The PDK used here is ASAP7 with modified .lib files: the timing, capacitance and power values were changed, while the .lef, .gds and wire RC files are unchanged. All results below are for the modified .lib, and differ from what the original PDK gives.

## src/rtl/grf_regfile_if.sv

```systemverilog
// ---------------------------------------------------------------------------
// grf_regfile_if -- register-file access bus.
//   WE3  write enable (active-high)
//   PC   address of the writing instruction (write log only)
//   A1   read address, port 1      RD1  read data, port 1
//   A2   read address, port 2      RD2  read data, port 2
//   A3   write address             WD   write data
// master: the CPU side that drives addresses/data and receives read data.
// slave : the register file.
// ---------------------------------------------------------------------------
interface grf_regfile_if;
  logic        WE3;
  logic [31:0] PC;
  logic [4:0]  A1;
  logic [4:0]  A2;
  logic [4:0]  A3;
  logic [31:0] WD;
  logic [31:0] RD1;
  logic [31:0] RD2;

  modport master (
    output WE3, PC, A1, A2, A3, WD,
    input  RD1, RD2
  );

  modport slave (
    input  WE3, PC, A1, A2, A3, WD,
    output RD1, RD2
  );
endinterface

```

## src/rtl/grf_regfile.sv

```systemverilog
// ---------------------------------------------------------------------------
// grf_regfile -- 32 x 32-bit register file, two combinational read ports and
// one synchronous write port. Register 0 is hard-wired to zero.
//   clk    sole clock, rising edge
//   reset  asynchronous, active-low; clears all registers immediately
//   bus    grf_regfile_if.slave (WE3, PC, A1, A2, A3, WD in; RD1, RD2 out)
// Parameter BYPASS: 1 forwards a same-cycle write onto the read ports before
// the edge; 0 shows stored contents only.
// Each committed write prints "@PC: $A3 <= WD" in simulation.
// ---------------------------------------------------------------------------
module grf_regfile #(
  parameter int BYPASS = 0
) (
  input  logic          clk,
  input  logic          reset,
  grf_regfile_if.slave  bus
);

  logic [31:0] r_regs [32];
  logic        w_wr_en;
  logic [31:0] w_rd1;
  logic [31:0] w_rd2;

  // A write commits only for a known-1 enable outside reset and a non-zero
  // target; an X/Z enable compares as not-equal and so never writes.
  assign w_wr_en = (bus.WE3 == 1'b1) && (bus.A3 != 5'd0) && (reset == 1'b1);

  always_ff @(posedge clk or negedge reset) begin
    if (!reset) begin
      for (int i = 0; i < 32; i++) begin
        r_regs[i] <= 32'h0000_0000;
      end
    end else if (w_wr_en) begin
      r_regs[bus.A3] <= bus.WD;
`ifndef SYNTHESIS
      $display("@%h: $%d <= %h", bus.PC, bus.A3, bus.WD);
`endif
    end
  end

  // Register 0 is never written and is cleared by reset, so it reads zero
  // without a dedicated mux.
  always_comb begin
    w_rd1 = r_regs[bus.A1];
    w_rd2 = r_regs[bus.A2];
    if (BYPASS != 0) begin
      if (w_wr_en && (bus.A1 == bus.A3)) w_rd1 = bus.WD;
      if (w_wr_en && (bus.A2 == bus.A3)) w_rd2 = bus.WD;
    end
  end

  assign bus.RD1 = w_rd1;
  assign bus.RD2 = w_rd2;

endmodule

```

## src/flat_wrapper.sv

```systemverilog
// flat-port wrapper written by rule: the top's interface ports become plain ports
module grf_regfile_flat 
#(
  parameter int BYPASS = 0
)
  (clk, reset, bus_WE3, bus_PC, bus_A1, bus_A2, bus_A3, bus_WD, bus_RD1, bus_RD2);
  grf_regfile_if bus_i ();
  input  logic clk;
  input  logic reset;
  input wire logic [$bits(bus_i.WE3)-1:0] bus_WE3;
  input wire logic [$bits(bus_i.PC)-1:0] bus_PC;
  input wire logic [$bits(bus_i.A1)-1:0] bus_A1;
  input wire logic [$bits(bus_i.A2)-1:0] bus_A2;
  input wire logic [$bits(bus_i.A3)-1:0] bus_A3;
  input wire logic [$bits(bus_i.WD)-1:0] bus_WD;
  output wire logic [$bits(bus_i.RD1)-1:0] bus_RD1;
  output wire logic [$bits(bus_i.RD2)-1:0] bus_RD2;
  assign bus_i.WE3 = bus_WE3;
  assign bus_i.PC = bus_PC;
  assign bus_i.A1 = bus_A1;
  assign bus_i.A2 = bus_A2;
  assign bus_i.A3 = bus_A3;
  assign bus_i.WD = bus_WD;
  assign bus_RD1 = bus_i.RD1;
  assign bus_RD2 = bus_i.RD2;
  grf_regfile #(.BYPASS(BYPASS)) u_core (.clk(clk), .reset(reset), .bus(bus_i));
endmodule
```

## config.mk

```make
export PLATFORM = asap7
export DESIGN_NAME = grf_regfile_flat
export DESIGN_NICKNAME = d
export VERILOG_FILES = /design/src/rtl/grf_regfile_if.sv /design/src/rtl/grf_regfile.sv /design/src/flat_wrapper.sv
export SDC_FILE = /design/constraint.sdc
export NUM_CORES = 2
export LEC_CHECK = 0
export BC_NLDM_LIB_FILES = /design/modified/asap7sc7p5t_AO_RVT_FF_nldm_211120.lib /design/modified/asap7sc7p5t_INVBUF_RVT_FF_nldm_220122.lib /design/modified/asap7sc7p5t_OA_RVT_FF_nldm_211120.lib /design/modified/asap7sc7p5t_SIMPLE_RVT_FF_nldm_211120.lib /design/modified/asap7sc7p5t_SEQ_RVT_FF_nldm_220123.lib
export CORE_ASPECT_RATIO = 1.1
export CORE_MARGIN = 1.5
export CORE_UTILIZATION = 58
export CORNER = BC
export CTS_CLUSTER_SIZE = 20
export DETAILED_ROUTE_END_ITERATION = 16
export DONT_BUFFER_PORTS = 1
export PLACE_DENSITY = 0.79
export SETUP_SLACK_MARGIN = 2.0
export SLEW_MARGIN = 20
export SYNTH_ARGS = -nofsm -noshare
export SYNTH_HDL_FRONTEND = slang
export SYNTH_SLANG_ARGS = --single-unit
```

## constraint.sdc

```tcl
# times in ps, capacitances in fF
create_clock -name clk -period 130 [get_ports clk]
set_input_delay 13 -clock clk [delete_from_list [all_inputs] [get_ports clk]]
set_output_delay 13 -clock clk [all_outputs]
set_load 2 [all_outputs]
```

## asap7_excerpts/config.mk

```make
# From asap7/config.mk (excerpt)
# A value set with ?= is a default, which the design's own settings replace.
export DONT_USE_CELLS          = *x1p*_ASAP7* *xp*_ASAP7*
export DONT_USE_CELLS          += SDF* ICG*
export IO_PLACER_H             ?= M4
export IO_PLACER_V             ?= M5
export MIN_ROUTING_LAYER       ?= M2
export MIN_CLK_ROUTING_LAYER   ?= M4
export MAX_ROUTING_LAYER       ?= M7
```

## asap7_excerpts/tech.lef

```lef
# From asap7/lef/asap7_tech_1x_201209.lef (excerpt)
LAYER M1
  TYPE ROUTING ;
  DIRECTION VERTICAL ;
  PITCH 0.036 ;
  WIDTH 0.018 ;
END M1
LAYER M2
  TYPE ROUTING ;
  DIRECTION HORIZONTAL ;
  WIDTH 0.018 ;
  PITCH 0.045 0.036 ;
END M2
LAYER M3
  TYPE ROUTING ;
  DIRECTION VERTICAL ;
  PITCH 0.036 ;
  WIDTH 0.018 ;
END M3
LAYER M4
  TYPE ROUTING ;
  DIRECTION HORIZONTAL ;
  PITCH 0.048 ;
  WIDTH 0.024 ;
END M4
LAYER M5
  TYPE ROUTING ;
  DIRECTION VERTICAL ;
  PITCH 0.048 ;
  WIDTH 0.024 ;
END M5
LAYER M6
  TYPE ROUTING ;
  DIRECTION HORIZONTAL ;
  PITCH 0.064 ;
  WIDTH 0.032 ;
END M6
LAYER M7
  TYPE ROUTING ;
  DIRECTION VERTICAL ;
  PITCH 0.064 ;
  WIDTH 0.032 ;
  TYPE ROUTING ;
  DIRECTION VERTICAL ;
END M7
# From asap7/lef/asap7sc7p5t_28_R_1x_220121a.lef (excerpt)
SITE asap7sc7p5t
  CLASS CORE ;
  SIZE 0.054 BY 0.270 ;
END asap7sc7p5t
```

## asap7_excerpts/setRC.tcl

```tcl
# From asap7/setRC.tcl (excerpt)
# Resistance in kohm and capacitance in fF, per um of wire. Final timing uses extracted values instead.
set_layer_rc -layer M2 -resistance 4.62311E-02 -capacitance 1.84542E-01
set_layer_rc -layer M3 -resistance 3.63251E-02 -capacitance 1.53955E-01
set_layer_rc -layer M4 -resistance 2.03083E-02 -capacitance 1.89434E-01
set_layer_rc -layer M5 -resistance 1.93005E-02 -capacitance 1.71593E-01
set_layer_rc -layer M6 -resistance 1.18619E-02 -capacitance 1.76146E-01
set_layer_rc -layer M7 -resistance 1.25311E-02 -capacitance 1.47030E-01
set_wire_rc -signal -resistance 3.23151E-02 -capacitance 1.73323E-01
set_wire_rc -clock -resistance 5.13971E-02 -capacitance 1.44549E-01
```

## asap7_excerpts/modified/cells.lib

```liberty
/* modified .lib (not the original values) */
/* An excerpt, not the whole library; the values are the modified ones that the flow read. It holds,
   for a selection of cell families, the type with the most total area after synthesis. Some cells
   of the worst setup path after layout are included. Some of that path's arcs have their delay
   table, with only the index points near the path's slews and loads. Of an arc's conditions, only
   those that set its delay on the path are kept. Further tables are examples, with their first few
   index points only. Units and nominal conditions, the same in each file, are given once.
   Everything else is left out. */
/* /design/modified/asap7sc7p5t_AO_RVT_FF_nldm_211120.lib (modified) */
library (asap7sc7p5t_AO_RVT_FF_nldm_211120) {
  delay_model : table_lookup;
  capacitive_load_unit (1,ff);
  leakage_power_unit : "1pW";
  time_unit : "1ps";
  voltage_unit : "1V";
  nom_voltage : 0.77;
  lu_table_template (delay_template_7x7_x1) {
    variable_1 : input_net_transition;
    variable_2 : total_output_net_capacitance;
  }
  power_lut_template (power_template_7x7_x1) {
    variable_1 : input_transition_time;
    variable_2 : total_output_net_capacitance;
  }
  cell (AO21x1_ASAP7_75t_R) {
    area : 0.08748;
    leakage_power () {
      value : 67.2524;
    }
    pin (Y) {
      direction : output;
      function : "(A1 * A2) + (B)";
      max_capacitance : 46.08;
      internal_power () {
        related_pin : "B";
        when : "(!A1 * !A2)";
        rise_power (power_template_7x7_x1) {
          index_1 ("5, 10");
          index_2 ("0.72, 1.44");
          values ( \
            "0.0784747, 0.0821665", \
            "0.0747067, 0.0777445" \
          );
        }
      }
    }
    pin (A1) {
      direction : input;
      capacitance : 0.558007;
    }
    pin (A2) {
      direction : input;
      capacitance : 0.570756;
    }
    pin (B) {
      direction : input;
      capacitance : 0.571017;
    }
  }
  cell (AOI221x1_ASAP7_75t_R) {
    area : 0.20412;
    pin (Y) {
      direction : output;
      function : "(!A1 * !B1 * !C) + (!A1 * !B2 * !C) + (!A2 * !B1 * !C) + (!A2 * !B2 * !C)";
      max_capacitance : 46.08;
      timing () {
        related_pin : "A2";
        timing_sense : negative_unate;
        timing_type : combinational;
        when : "(A1 * !B1 * !B2 * !C)";
        cell_fall (delay_template_7x7_x1) {
          index_1 ("20, 40");
          index_2 ("0.72, 1.44, 2.88");
          values ( \
            "10.4202, 12.6157, 16.7561", \
            "12.5747, 14.986, 19.4464" \
          );
        }
      }
    }
    pin (A1) {
      direction : input;
      capacitance : 0.878097;
    }
    pin (A2) {
      direction : input;
      capacitance : 0.836738;
    }
    pin (B1) {
      direction : input;
      capacitance : 0.880252;
    }
    pin (B2) {
      direction : input;
      capacitance : 0.843478;
    }
    pin (C) {
      direction : input;
      capacitance : 0.858007;
    }
  }
}
/* /design/modified/asap7sc7p5t_INVBUF_RVT_FF_nldm_220122.lib (modified) */
library (asap7sc7p5t_INVBUF_RVT_FF_nldm_211120) {
  lu_table_template (delay_template_7x7_x1) {
    variable_1 : input_net_transition;
    variable_2 : total_output_net_capacitance;
  }
  cell (BUFx12f_ASAP7_75t_R) {
    area : 0.26244;
    pin (Y) {
      direction : output;
      function : "A";
      max_capacitance : 368.64;
      timing () {
        related_pin : "A";
        timing_sense : positive_unate;
        timing_type : combinational;
        cell_fall (delay_template_7x7_x1) {
          index_1 ("5, 10, 20");
          index_2 ("5.76, 11.52, 23.04");
          values ( \
            "9.8016, 11.1991, 13.5308", \
            "11.0838, 12.4824, 14.8318", \
            "13.4918, 14.9011, 17.2644" \
          );
        }
      }
    }
    pin (A) {
      direction : input;
      capacitance : 2.47166;
    }
  }
  cell (BUFx2_ASAP7_75t_R) {
    area : 0.0729;
    leakage_power () {
      value : 60.885;
    }
    pin (Y) {
      direction : output;
      function : "A";
      max_capacitance : 92.16;
    }
    pin (A) {
      direction : input;
      capacitance : 0.54819;
    }
  }
  cell (INVx1_ASAP7_75t_R) {
    area : 0.04374;
    leakage_power () {
      value : 36.8563;
    }
    pin (Y) {
      direction : output;
      function : "!A";
      max_capacitance : 46.08;
      timing () {
        related_pin : "A";
        timing_sense : negative_unate;
        timing_type : combinational;
        cell_rise (delay_template_7x7_x1) {
          index_1 ("5, 10");
          index_2 ("0.72, 1.44, 2.88");
          values ( \
            "4.32437, 5.96865, 9.18842", \
            "5.55498, 7.36882, 10.5741" \
          );
        }
      }
    }
    pin (A) {
      direction : input;
      capacitance : 0.540136;
    }
  }
}
/* /design/modified/asap7sc7p5t_OA_RVT_FF_nldm_211120.lib (modified) */
library (asap7sc7p5t_OA_RVT_FF_nldm_211120) {
  lu_table_template (delay_template_7x7_x1) {
    variable_1 : input_net_transition;
    variable_2 : total_output_net_capacitance;
  }
  power_lut_template (power_template_7x7_x1) {
    variable_1 : input_transition_time;
    variable_2 : total_output_net_capacitance;
  }
  cell (OA211x2_ASAP7_75t_R) {
    area : 0.11664;
    leakage_power () {
      value : 129.647;
    }
    pin (Y) {
      direction : output;
      function : "(A1 * B * C) + (A2 * B * C)";
      max_capacitance : 92.16;
      timing () {
        related_pin : "C";
        timing_sense : positive_unate;
        timing_type : combinational;
        when : "(A1 * A2 * B)";
        cell_fall (delay_template_7x7_x1) {
          index_1 ("5, 10, 20");
          index_2 ("1.44, 2.88, 5.76");
          values ( \
            "22.5293, 24.9399, 28.7699", \
            "23.7966, 26.2183, 30.0589", \
            "26.5196, 28.9453, 32.7734" \
          );
        }
      }
      internal_power () {
        related_pin : "C";
        when : "(!A1 * A2 * B)";
        rise_power (power_template_7x7_x1) {
          index_1 ("5, 10, 20");
          index_2 ("1.44, 2.88, 5.76");
          values ( \
            "0.193497, 0.198555, 0.206341", \
            "0.191702, 0.19659, 0.204442", \
            "0.189475, 0.193604, 0.196012" \
          );
        }
      }
    }
    pin (A1) {
      direction : input;
      capacitance : 0.492461;
    }
    pin (A2) {
      direction : input;
      capacitance : 0.519081;
    }
    pin (B) {
      direction : input;
      capacitance : 0.397685;
    }
    pin (C) {
      direction : input;
      capacitance : 0.407008;
    }
  }
}
/* /design/modified/asap7sc7p5t_SIMPLE_RVT_FF_nldm_211120.lib (modified) */
library (asap7sc7p5t_SIMPLE_RVT_FF_nldm_250407) {
  lu_table_template (delay_template_7x7) {
    variable_1 : input_net_transition;
    variable_2 : total_output_net_capacitance;
  }
  cell (AND2x6_ASAP7_75t_R) {
    area : 0.17496;
    pin (Y) {
      direction : output;
      function : "(A * B)";
      max_capacitance : 368.64;
      timing () {
        related_pin : "A";
        timing_sense : positive_unate;
        timing_type : combinational;
        cell_fall (delay_template_7x7) {
          index_1 ("160, 320");
          index_2 ("11.52, 23.04, 46.08");
          values ( \
            "52.0699, 57.6065, 67.1316", \
            "69.923, 75.9865, 85.8358" \
          );
        }
      }
    }
    pin (A) {
      direction : input;
      capacitance : 1.07163;
    }
    pin (B) {
      direction : input;
      capacitance : 1.03255;
    }
  }
  cell (AND3x1_ASAP7_75t_R) {
    area : 0.08748;
    cell_leakage_power : 79.3132;
    leakage_power () {
      value : 79.3132;
    }
    pin (Y) {
      direction : output;
      function : "(A * B * C)";
      max_capacitance : 46.08;
    }
    pin (A) {
      direction : input;
      capacitance : 0.620656;
    }
    pin (B) {
      direction : input;
      capacitance : 0.581825;
    }
    pin (C) {
      direction : input;
      capacitance : 0.613146;
    }
  }
  cell (NAND2x1_ASAP7_75t_R) {
    area : 0.08748;
    cell_leakage_power : 97.1203;
    leakage_power () {
      value : 97.1203;
    }
    pin (Y) {
      direction : output;
      function : "(!A) + (!B)";
      max_capacitance : 46.08;
      timing () {
        related_pin : "A";
        timing_sense : negative_unate;
        timing_type : combinational;
        cell_rise (delay_template_7x7) {
          index_1 ("5, 10, 20");
          index_2 ("0.72, 1.44");
          values ( \
            "6.7468, 8.48876", \
            "8.17276, 9.92513", \
            "10.696, 12.7811" \
          );
        }
      }
    }
    pin (A) {
      direction : input;
      capacitance : 0.949502;
    }
    pin (B) {
      direction : input;
      capacitance : 0.950884;
    }
  }
  cell (NOR2x1_ASAP7_75t_R) {
    area : 0.08748;
    cell_leakage_power : 55.5062;
    leakage_power () {
      value : 55.5062;
    }
    pin (Y) {
      direction : output;
      function : "(!A * !B)";
      max_capacitance : 46.08;
      timing () {
        related_pin : "A";
        timing_sense : negative_unate;
        timing_type : combinational;
        cell_rise (delay_template_7x7) {
          index_1 ("5, 10");
          index_2 ("0.72, 1.44");
          values ( \
            "5.97205, 7.63477", \
            "7.04476, 8.76055" \
          );
        }
      }
    }
    pin (A) {
      direction : input;
      capacitance : 0.958707;
    }
    pin (B) {
      direction : input;
      capacitance : 0.971687;
    }
  }
  cell (OR4x1_ASAP7_75t_R) {
    area : 0.10206;
    cell_leakage_power : 50.5347;
    leakage_power () {
      value : 50.5347;
    }
    pin (Y) {
      direction : output;
      function : "(A) + (B) + (C) + (D)";
      max_capacitance : 46.08;
      timing () {
        related_pin : "A";
        timing_sense : positive_unate;
        timing_type : combinational;
        cell_rise (delay_template_7x7) {
          index_1 ("5, 10");
          index_2 ("0.72, 1.44, 2.88");
          values ( \
            "5.94077, 7.16738, 9.46779", \
            "6.7896, 8.01769, 10.3248" \
          );
        }
      }
    }
    pin (A) {
      direction : input;
      capacitance : 0.446712;
    }
    pin (B) {
      direction : input;
      capacitance : 0.417279;
    }
    pin (C) {
      direction : input;
      capacitance : 0.416387;
    }
    pin (D) {
      direction : input;
      capacitance : 0.428701;
    }
  }
  cell (TIEHIx1_ASAP7_75t_R) {
    area : 0.04374;
    cell_leakage_power : 0.665931;
    leakage_power () {
      value : 0.665931;
    }
    pin (H) {
      direction : output;
      function : "1";
    }
  }
}
/* /design/modified/asap7sc7p5t_SEQ_RVT_FF_nldm_220123.lib (modified) */
library (asap7sc7p5t_SEQ_RVT_FF_nldm_220123) {
  lu_table_template (delay_template_7x7) {
    variable_1 : input_net_transition;
    variable_2 : total_output_net_capacitance;
  }
  power_lut_template (passive_power_template_7x1) {
    variable_1 : input_transition_time;
  }
  cell (DFFASRHQNx1_ASAP7_75t_R) {
    area : 0.37908;
    leakage_power () {
      value : 251.686;
    }
    pin (QN) {
      direction : output;
      function : "IQN";
      max_capacitance : 46.08;
      timing () {
        related_pin : "CLK";
        timing_sense : non_unate;
        timing_type : rising_edge;
        cell_rise (delay_template_7x7) {
          index_1 ("5, 10, 20");
          index_2 ("0.72, 1.44");
          values ( \
            "20.6886, 22.6664", \
            "21.537, 23.5206", \
            "23.0534, 25.0372" \
          );
        }
      }
    }
    pin (CLK) {
      direction : input;
      capacitance : 0.467931;
      internal_power () {
        when : "(!D * !RESETN * !SETN * !QN)";
        rise_power (passive_power_template_7x1) {
          index_1 ("5, 10, 20");
          values ( \
            "0.23415, 0.230762, 0.22748" \
          );
        }
      }
    }
    pin (D) {
      direction : input;
      capacitance : 0.579789;
    }
    pin (RESETN) {
      direction : input;
      capacitance : 0.746705;
    }
    pin (SETN) {
      direction : input;
      capacitance : 1.08295;
    }
    ff (IQN,IQNN) {
      clear : "!SETN";
      clocked_on : "CLK";
      next_state : "!D";
      preset : "!RESETN";
    }
  }
}
```

Results with the modified .lib:
# Word level (Yosys, flattened, before mapping)
# Index checks and enable logic that the tools add are counted.
# op_classes
n_lt_le_gt_ge	4
add_sub_neg	0
multipliers	0
div	0
bitwise_logic	3
n_shift	0
eq_ne	0
n_reduce_logical	4
n_mux	9
# ops
cell	count
1024-bit bitwise mux	1
32-bit binary-select mux with 5-bit select	2
32-bit demux with 5-bit select	1
32-bit two-way mux	5
6-bit greater-or-equal comparator, second input constant	3
5-bit NOT with 6-bit output	3
6-bit by 1-bit < comparator with 1-bit output, second input constant	1
5-bit nonzero test	1
1-bit logical AND	3
# word_totals
word_cells	52
romBits	0
mem_count	0
out_inout_bits	64
inputBits	82
mem_bits_rw	0
latch_bits	0
register_bits	1024

# Logic depth before layout (Yosys ltp)
# logic_depth
word_depth	6
mapped_depth	9
mapped_depth_nobuf	5

# Worst setup path before layout
# OpenSTA, ideal clock, no wires.
# synth_timing
path_type	input -> output
start	in bus_A1[0]
end	out bus_RD1[0]
t_required_ps	117.0
path_stages	8
path_buffers	4
path_slack_ps	-8.4
arrival_time_ps	125.4
path_cell_list	BUFx3 > BUFx4f > BUFx3 > BUFx3 > NAND2x1 > OA211x2 > OR4x1 > AO31x2
# synth_between
elab_chain_len	4
# synth_lines
element	line	text
start: declaration	flat_wrapper.sv:12	input wire logic [$bits(bus_i.A1)-1:0] bus_A1;
5-bit NOT with 6-bit output (not written as such)	grf_regfile.sv:44	w_rd1 = r_regs[bus.A1];
32-bit binary-select mux with 5-bit select	grf_regfile.sv:44	
32-bit two-way mux (not written as such) (2 in series)	grf_regfile.sv:44	
end: declaration	flat_wrapper.sv:16	output wire logic [$bits(bus_i.RD1)-1:0] bus_RD1;
# No other way between the ends. The select of a mux whose other input is x is not followed.

# Worst setup path in the final report
# layout_timing
start	in bus_A2[1]
end	out bus_RD2[21]
# layout_between
elab_chain_len	4
# layout_lines
element	line	text
start: declaration	flat_wrapper.sv:13	input wire logic [$bits(bus_i.A2)-1:0] bus_A2;
5-bit NOT with 6-bit output (not written as such)	grf_regfile.sv:45	w_rd2 = r_regs[bus.A2];
32-bit binary-select mux with 5-bit select	grf_regfile.sv:45	
32-bit two-way mux (not written as such) (2 in series)	grf_regfile.sv:45	
end: declaration	flat_wrapper.sv:17	output wire logic [$bits(bus_i.RD2)-1:0] bus_RD2;
# No other way between the ends. The select of a mux whose other input is x is not followed.

# Use of the excerpt's cells after synthesis
# synth_cells_by_type
cell_type	count	area_um2
DFFASRHQNx1	992	376.047
OA211x2	787	91.796
AO21x1	938	82.056
NOR2x1	910	79.607
NAND2x1	907	79.344
BUFx2	533	38.856
INVx1	483	21.126
OR4x1	128	13.064
AND3x1	143	12.510
AOI221x1	52	10.614
BUFx12f	21	5.511
TIEHIx1	1	0.044
types not in the excerpt (19)	971	121.276
total	6866	931.852

# Worst setup path after layout, arc by arc
# With extracted wires. A load is pins plus wire; the timer also models wire resistance, so a delay can differ from the table's value at that load.
# layout_path_start
path_type	input -> output
input_arrival_ps	13.0
# layout_path_arcs
cell_type	arc	edge_in_out	wire_delay_in_ps	in_slew_ps	fanout	load_fF	arc_delay_ps	out_arrival_ps
AND2x6	A -> Y	fall -> fall	57.3	181.6	8	13.01	54.9	125.2
BUFx6f	A -> Y	fall -> fall	0.7	20.6	2	5.63	14.1	140.0
BUFx12f	A -> Y	fall -> fall	0.7	7.6	6	6.81	10.1	150.7
OA211x2	C -> Y	fall -> fall	2.3	9.4	1	0.97	22.8	175.9
AOI211x1	B -> Y	fall -> rise	0.1	8.2	1	0.87	7.3	183.3
AOI221x1	A2 -> Y	rise -> fall	0.1	21.1	1	2.22	14.9	198.2
AO31x2	B -> Y	fall -> fall	0.5	31.0	1	5.18	17.6	216.4
# layout_path_end
arrival_time_ps	217.9
t_required_ps	117.0
path_slack_ps	-100.9

Results with the modified .lib:
==> impl_metrics.py <==
metrics = {
    "synth": {
        "synth-main-ff-cell": "DFFASRHQNx1",
        "synth_compound_area_frac": 0.2973,
        "ys_seq_elements": 992,
        "yosysUniqueCellTypes": 31,
        "synth_comb_area_leader": "compound AO/OA/AOI/OAI gates",
        "synth_area_leaders": "DFFASRHQNx1 40%, OA211x2 9.9%, AO21x1 8.8%",
        "ys_seq_area_frac": 0.4035,
        "yosysTopAreaCell": "DFFASRHQNx1",
        "yosys.area_share.xor_xnor": 0,
        "synth_top_area_frac": 0.4035,
        "netlist_area_um2": 931.9,
        "synth_most_common_cell": "DFFASRHQNx1",
        "synthCells": 6866,
        "synth-simple-area-share": 0.2095,
        "syn_avg_cell_area_um2": 0.1357,
        "synthTopCellsByCount": "992 x DFFASRHQNx1, 938 x AO21x1, 910 x NOR2x1",
        "synth_fa_ha_area_frac": 0,
        "ys_async_sr_fraction": 1.000,
        "yosys_warnings": 1,
    },
    "job": {
        "timing.max_cap.violations": 0,
    },
    "drt": {
        "routed-wl-m4_mm": 5.807,
        "first_pass_iters": 5,
        "drt_wl_total_mm": 27.96,
        "drc": 0,
        "drt_iter0_markers": 2587,
        "wl_m2_mm": 7.273,
        "wl_m3_mm": 13.66,
        "ant_nets": 0,
        "dr.max_layer_used": "M7",
        "vias_per_cell": 8.729,
        "routedWlPerCell_um": 3.290,
        "vias": 74190,
    },
    "finish": {
        "final_cell_area_um2": 1048,
        "final_nets": 8181,
        "ff_latch_area_um2": 376.0,
        "largestRegisters": "u_core.r_regs (992)",
        "fillers": 7695,
        "drive_above_1_share": 0.2927,
        "diodes": 0,
        "area_growth_syn_to_layout_pct": 12.51,
        "multiInputGateArea_um2": 473.9,
        "largest_register_ff_count": 992,
        "regMostFlops": "u_core.r_regs",
    },
    "power": {
        "power_density_nw_per_um2": 27490,
        "ir_drop_uv": 26270,
        "leakagePower_nw": 620.7,
        "power_mw": 28.82,
    },
    "sta": {
        "setup_ws_ps": -100.9,
        "rsz0062_at_grt": "yes",
        "finClkSkew_ps": 0,
        "period_needed_ps": 230.9,
        "setup_tns_ps": -5865,
        "tightestPinTransition_ps": 267.2,
        "hold_violations": 0,
        "setup_viol": 64,
        "fmax_mhz": 4331,
        "fin_crit_sh": 1.776,
        "maxSlewHeadroom": 0.1649,
        "slew_viol_final": 0,
    },
    "grt": {
        "track_usage": 0.1741,
        "grt_max_degree": 169,
        "grt_overflow_total": 0,
        "grt_pass1_wl_mm": 40.11,
        "grt_pass1_vias": 64320,
    },
    "worst_setup_path": {
        "critPathKind": "in -> out",
        "cp.required_ps": 117,
        "cpMaxStageDelayCell": "AND2x6",
        "cp_max_fo": 135,
        "reg2regPathDepth": 4,
        "slowest_delay_ps": 55,
        "r2r_slack_ps": 61,
        "crit_path_start_kind": "input port",
        "critPathArrivalTime_ps": 218,
        "end_kind": "primary output",
        "cp_cell_sequence": "AND2x6, BUFx6f, BUFx12f, OA211x2, AOI211x1, AOI221x1, AO31x2",
    },
    "worst_hold_path": {
        "min_path_cells": 5,
        "hold_class": "in -> reg",
    },
    "clocking": {
        "clockBufferDepth": 3,
        "cts_tree": "built",
        "clkTransAtPathRegs_ps": 10,
        "cts_buffers": 56,
        "clk_latency_ps": 65,
        "ctsHtreeMaxLevel": 2,
        "clock-sinks": 992,
        "root_buffer": "BUFx8",
    },
    "floorplanning": {
        "core_um2": 1598,
        "dieWidth_um": 41.22,
        "die_area_um2": 1856,
        "start_util": 0.5832,
        "die_y_um": 45.04,
        "ios": 146,
        "rows": 155,
    },
    "placed_design": {
        "place.gp.congestion": 0.6134,
        "hpwlAfterDp_mm": 17.54,
        "place_area_um2": 995.7,
        "port_buffers": 0,
    },
    "outcome": {
        "violations": "setup timing",
        "status": "finished with violations",
    },
}
==> timing repair <==
| item | 4_1_cts | 5_1_grt |
|---|---|---|
| hold buffers | 247 | 0 |
| gates resized for setup | 85 | 4 |
| setup buffers | 31 | 2 |
| hold endpoints to repair | 999 | 0 |
| endpoints found under the setup margin | 64 | 65 |
| cloned | 40 | 0 |
| pin swaps | 69 | 13 |
==> power breakdown <==
part           internal (mW)  switching (mW)  leakage [nW]
Combinational           4.57            4.59           445
Clock                   4.23            3.88          13.2
Sequential              9.46            2.09           162
Total                   18.3            10.6           621
==> critical path: cells and delay by family <==
kind	cells	cell delay, ps
AO/OA/AOI/OAI	4	63
AND/OR/NAND/NOR	1	55
buffers and inverters	2	24
==> cell type report <==
type	count	area share
tap	388	0.01079
sequential	992	0.3587
inverter	487	0.02040
multi-input combinational	4667	0.4520
clock buffer	61	0.01752
clock inverter	9	0.0006397
tie	992	0.04139
timing repair buffer	903	0.09854
==> cells by family after synthesis <==
group | count (synthesis)
AOI/OAI and AO/OA | 2464
and+or+nand+nor | 2203
other | 1
DFF | 992
buffers and inverters | 1206
==> per-stage QoR <==
stage	utilization	setup slack, ps	cells	hold WS (ps)
floorplan	-	1.400	7857	3.534
CTS	0.6566	-86.43	8502	0.09037
global route	0.6562	-94.16	8499	4.617
finish	0.6562	-100.9	8499	7.699
detailed placement	0.6232	-215.0	8114	18.30
global placement	0.6227	-241.0	8112	17.96
==> metal layers <==
layer / global-route usage / up-vias
M7: 0.00008862 / -
M6: 0.0009227 / 4
M5: 0.04488 / 25
M4: 0.06848 / 823
M3: 0.3580 / 8221
M2: 0.3840 / 40170
M1: - / 24940
==> cell usage in the layout (no fill, tap or decap), types with 7 or more instances in the layout <==
cell type    Yosys  routed
AND2x4           1      12
TIEHIx1          1     992
AOI211x1        64      64
NOR2x1         910     909
OA211x2        787     787
AO21x1         938     938
AND3x2           0      12
DFFASRHQNx1    992     992
BUFx16f          0      70
BUFx3          100     307
OR4x1          128     128
OAI21x1        104     104
BUFx6f          49     291
BUFx8            0      15
NAND2x1        907     906
AOI221x1        52      52
BUFx24           0       7
AO21x2         112     112
INVx1          483     490
AND2x2          91      79
OA21x2         267     267
AO31x2          64      64
BUFx2          533     246
OA221x2         52      52
BUFx12f         21      19
AND3x1         143     131
AO221x1         24      24
==> worst paths after layout <==
check	startpoint	to
max	bus_A2[1]	bus_RD2[21]
max reg2reg	u_core.r_regs[387]$_DFFE_PN0P_	u_core.r_regs[387]$_DFFE_PN0P_
min	bus_WD[0]	u_core.r_regs[96]$_DFFE_PN0P_
max in group asynchronous	reset	u_core.r_regs[699]$_DFFE_PN0P_
min reg2reg	u_core.r_regs[371]$_DFFE_PN0P_	u_core.r_regs[371]$_DFFE_PN0P_
min in group asynchronous	reset	u_core.r_regs[264]$_DFFE_PN0P_
Power figures use the tool's default switching activity.
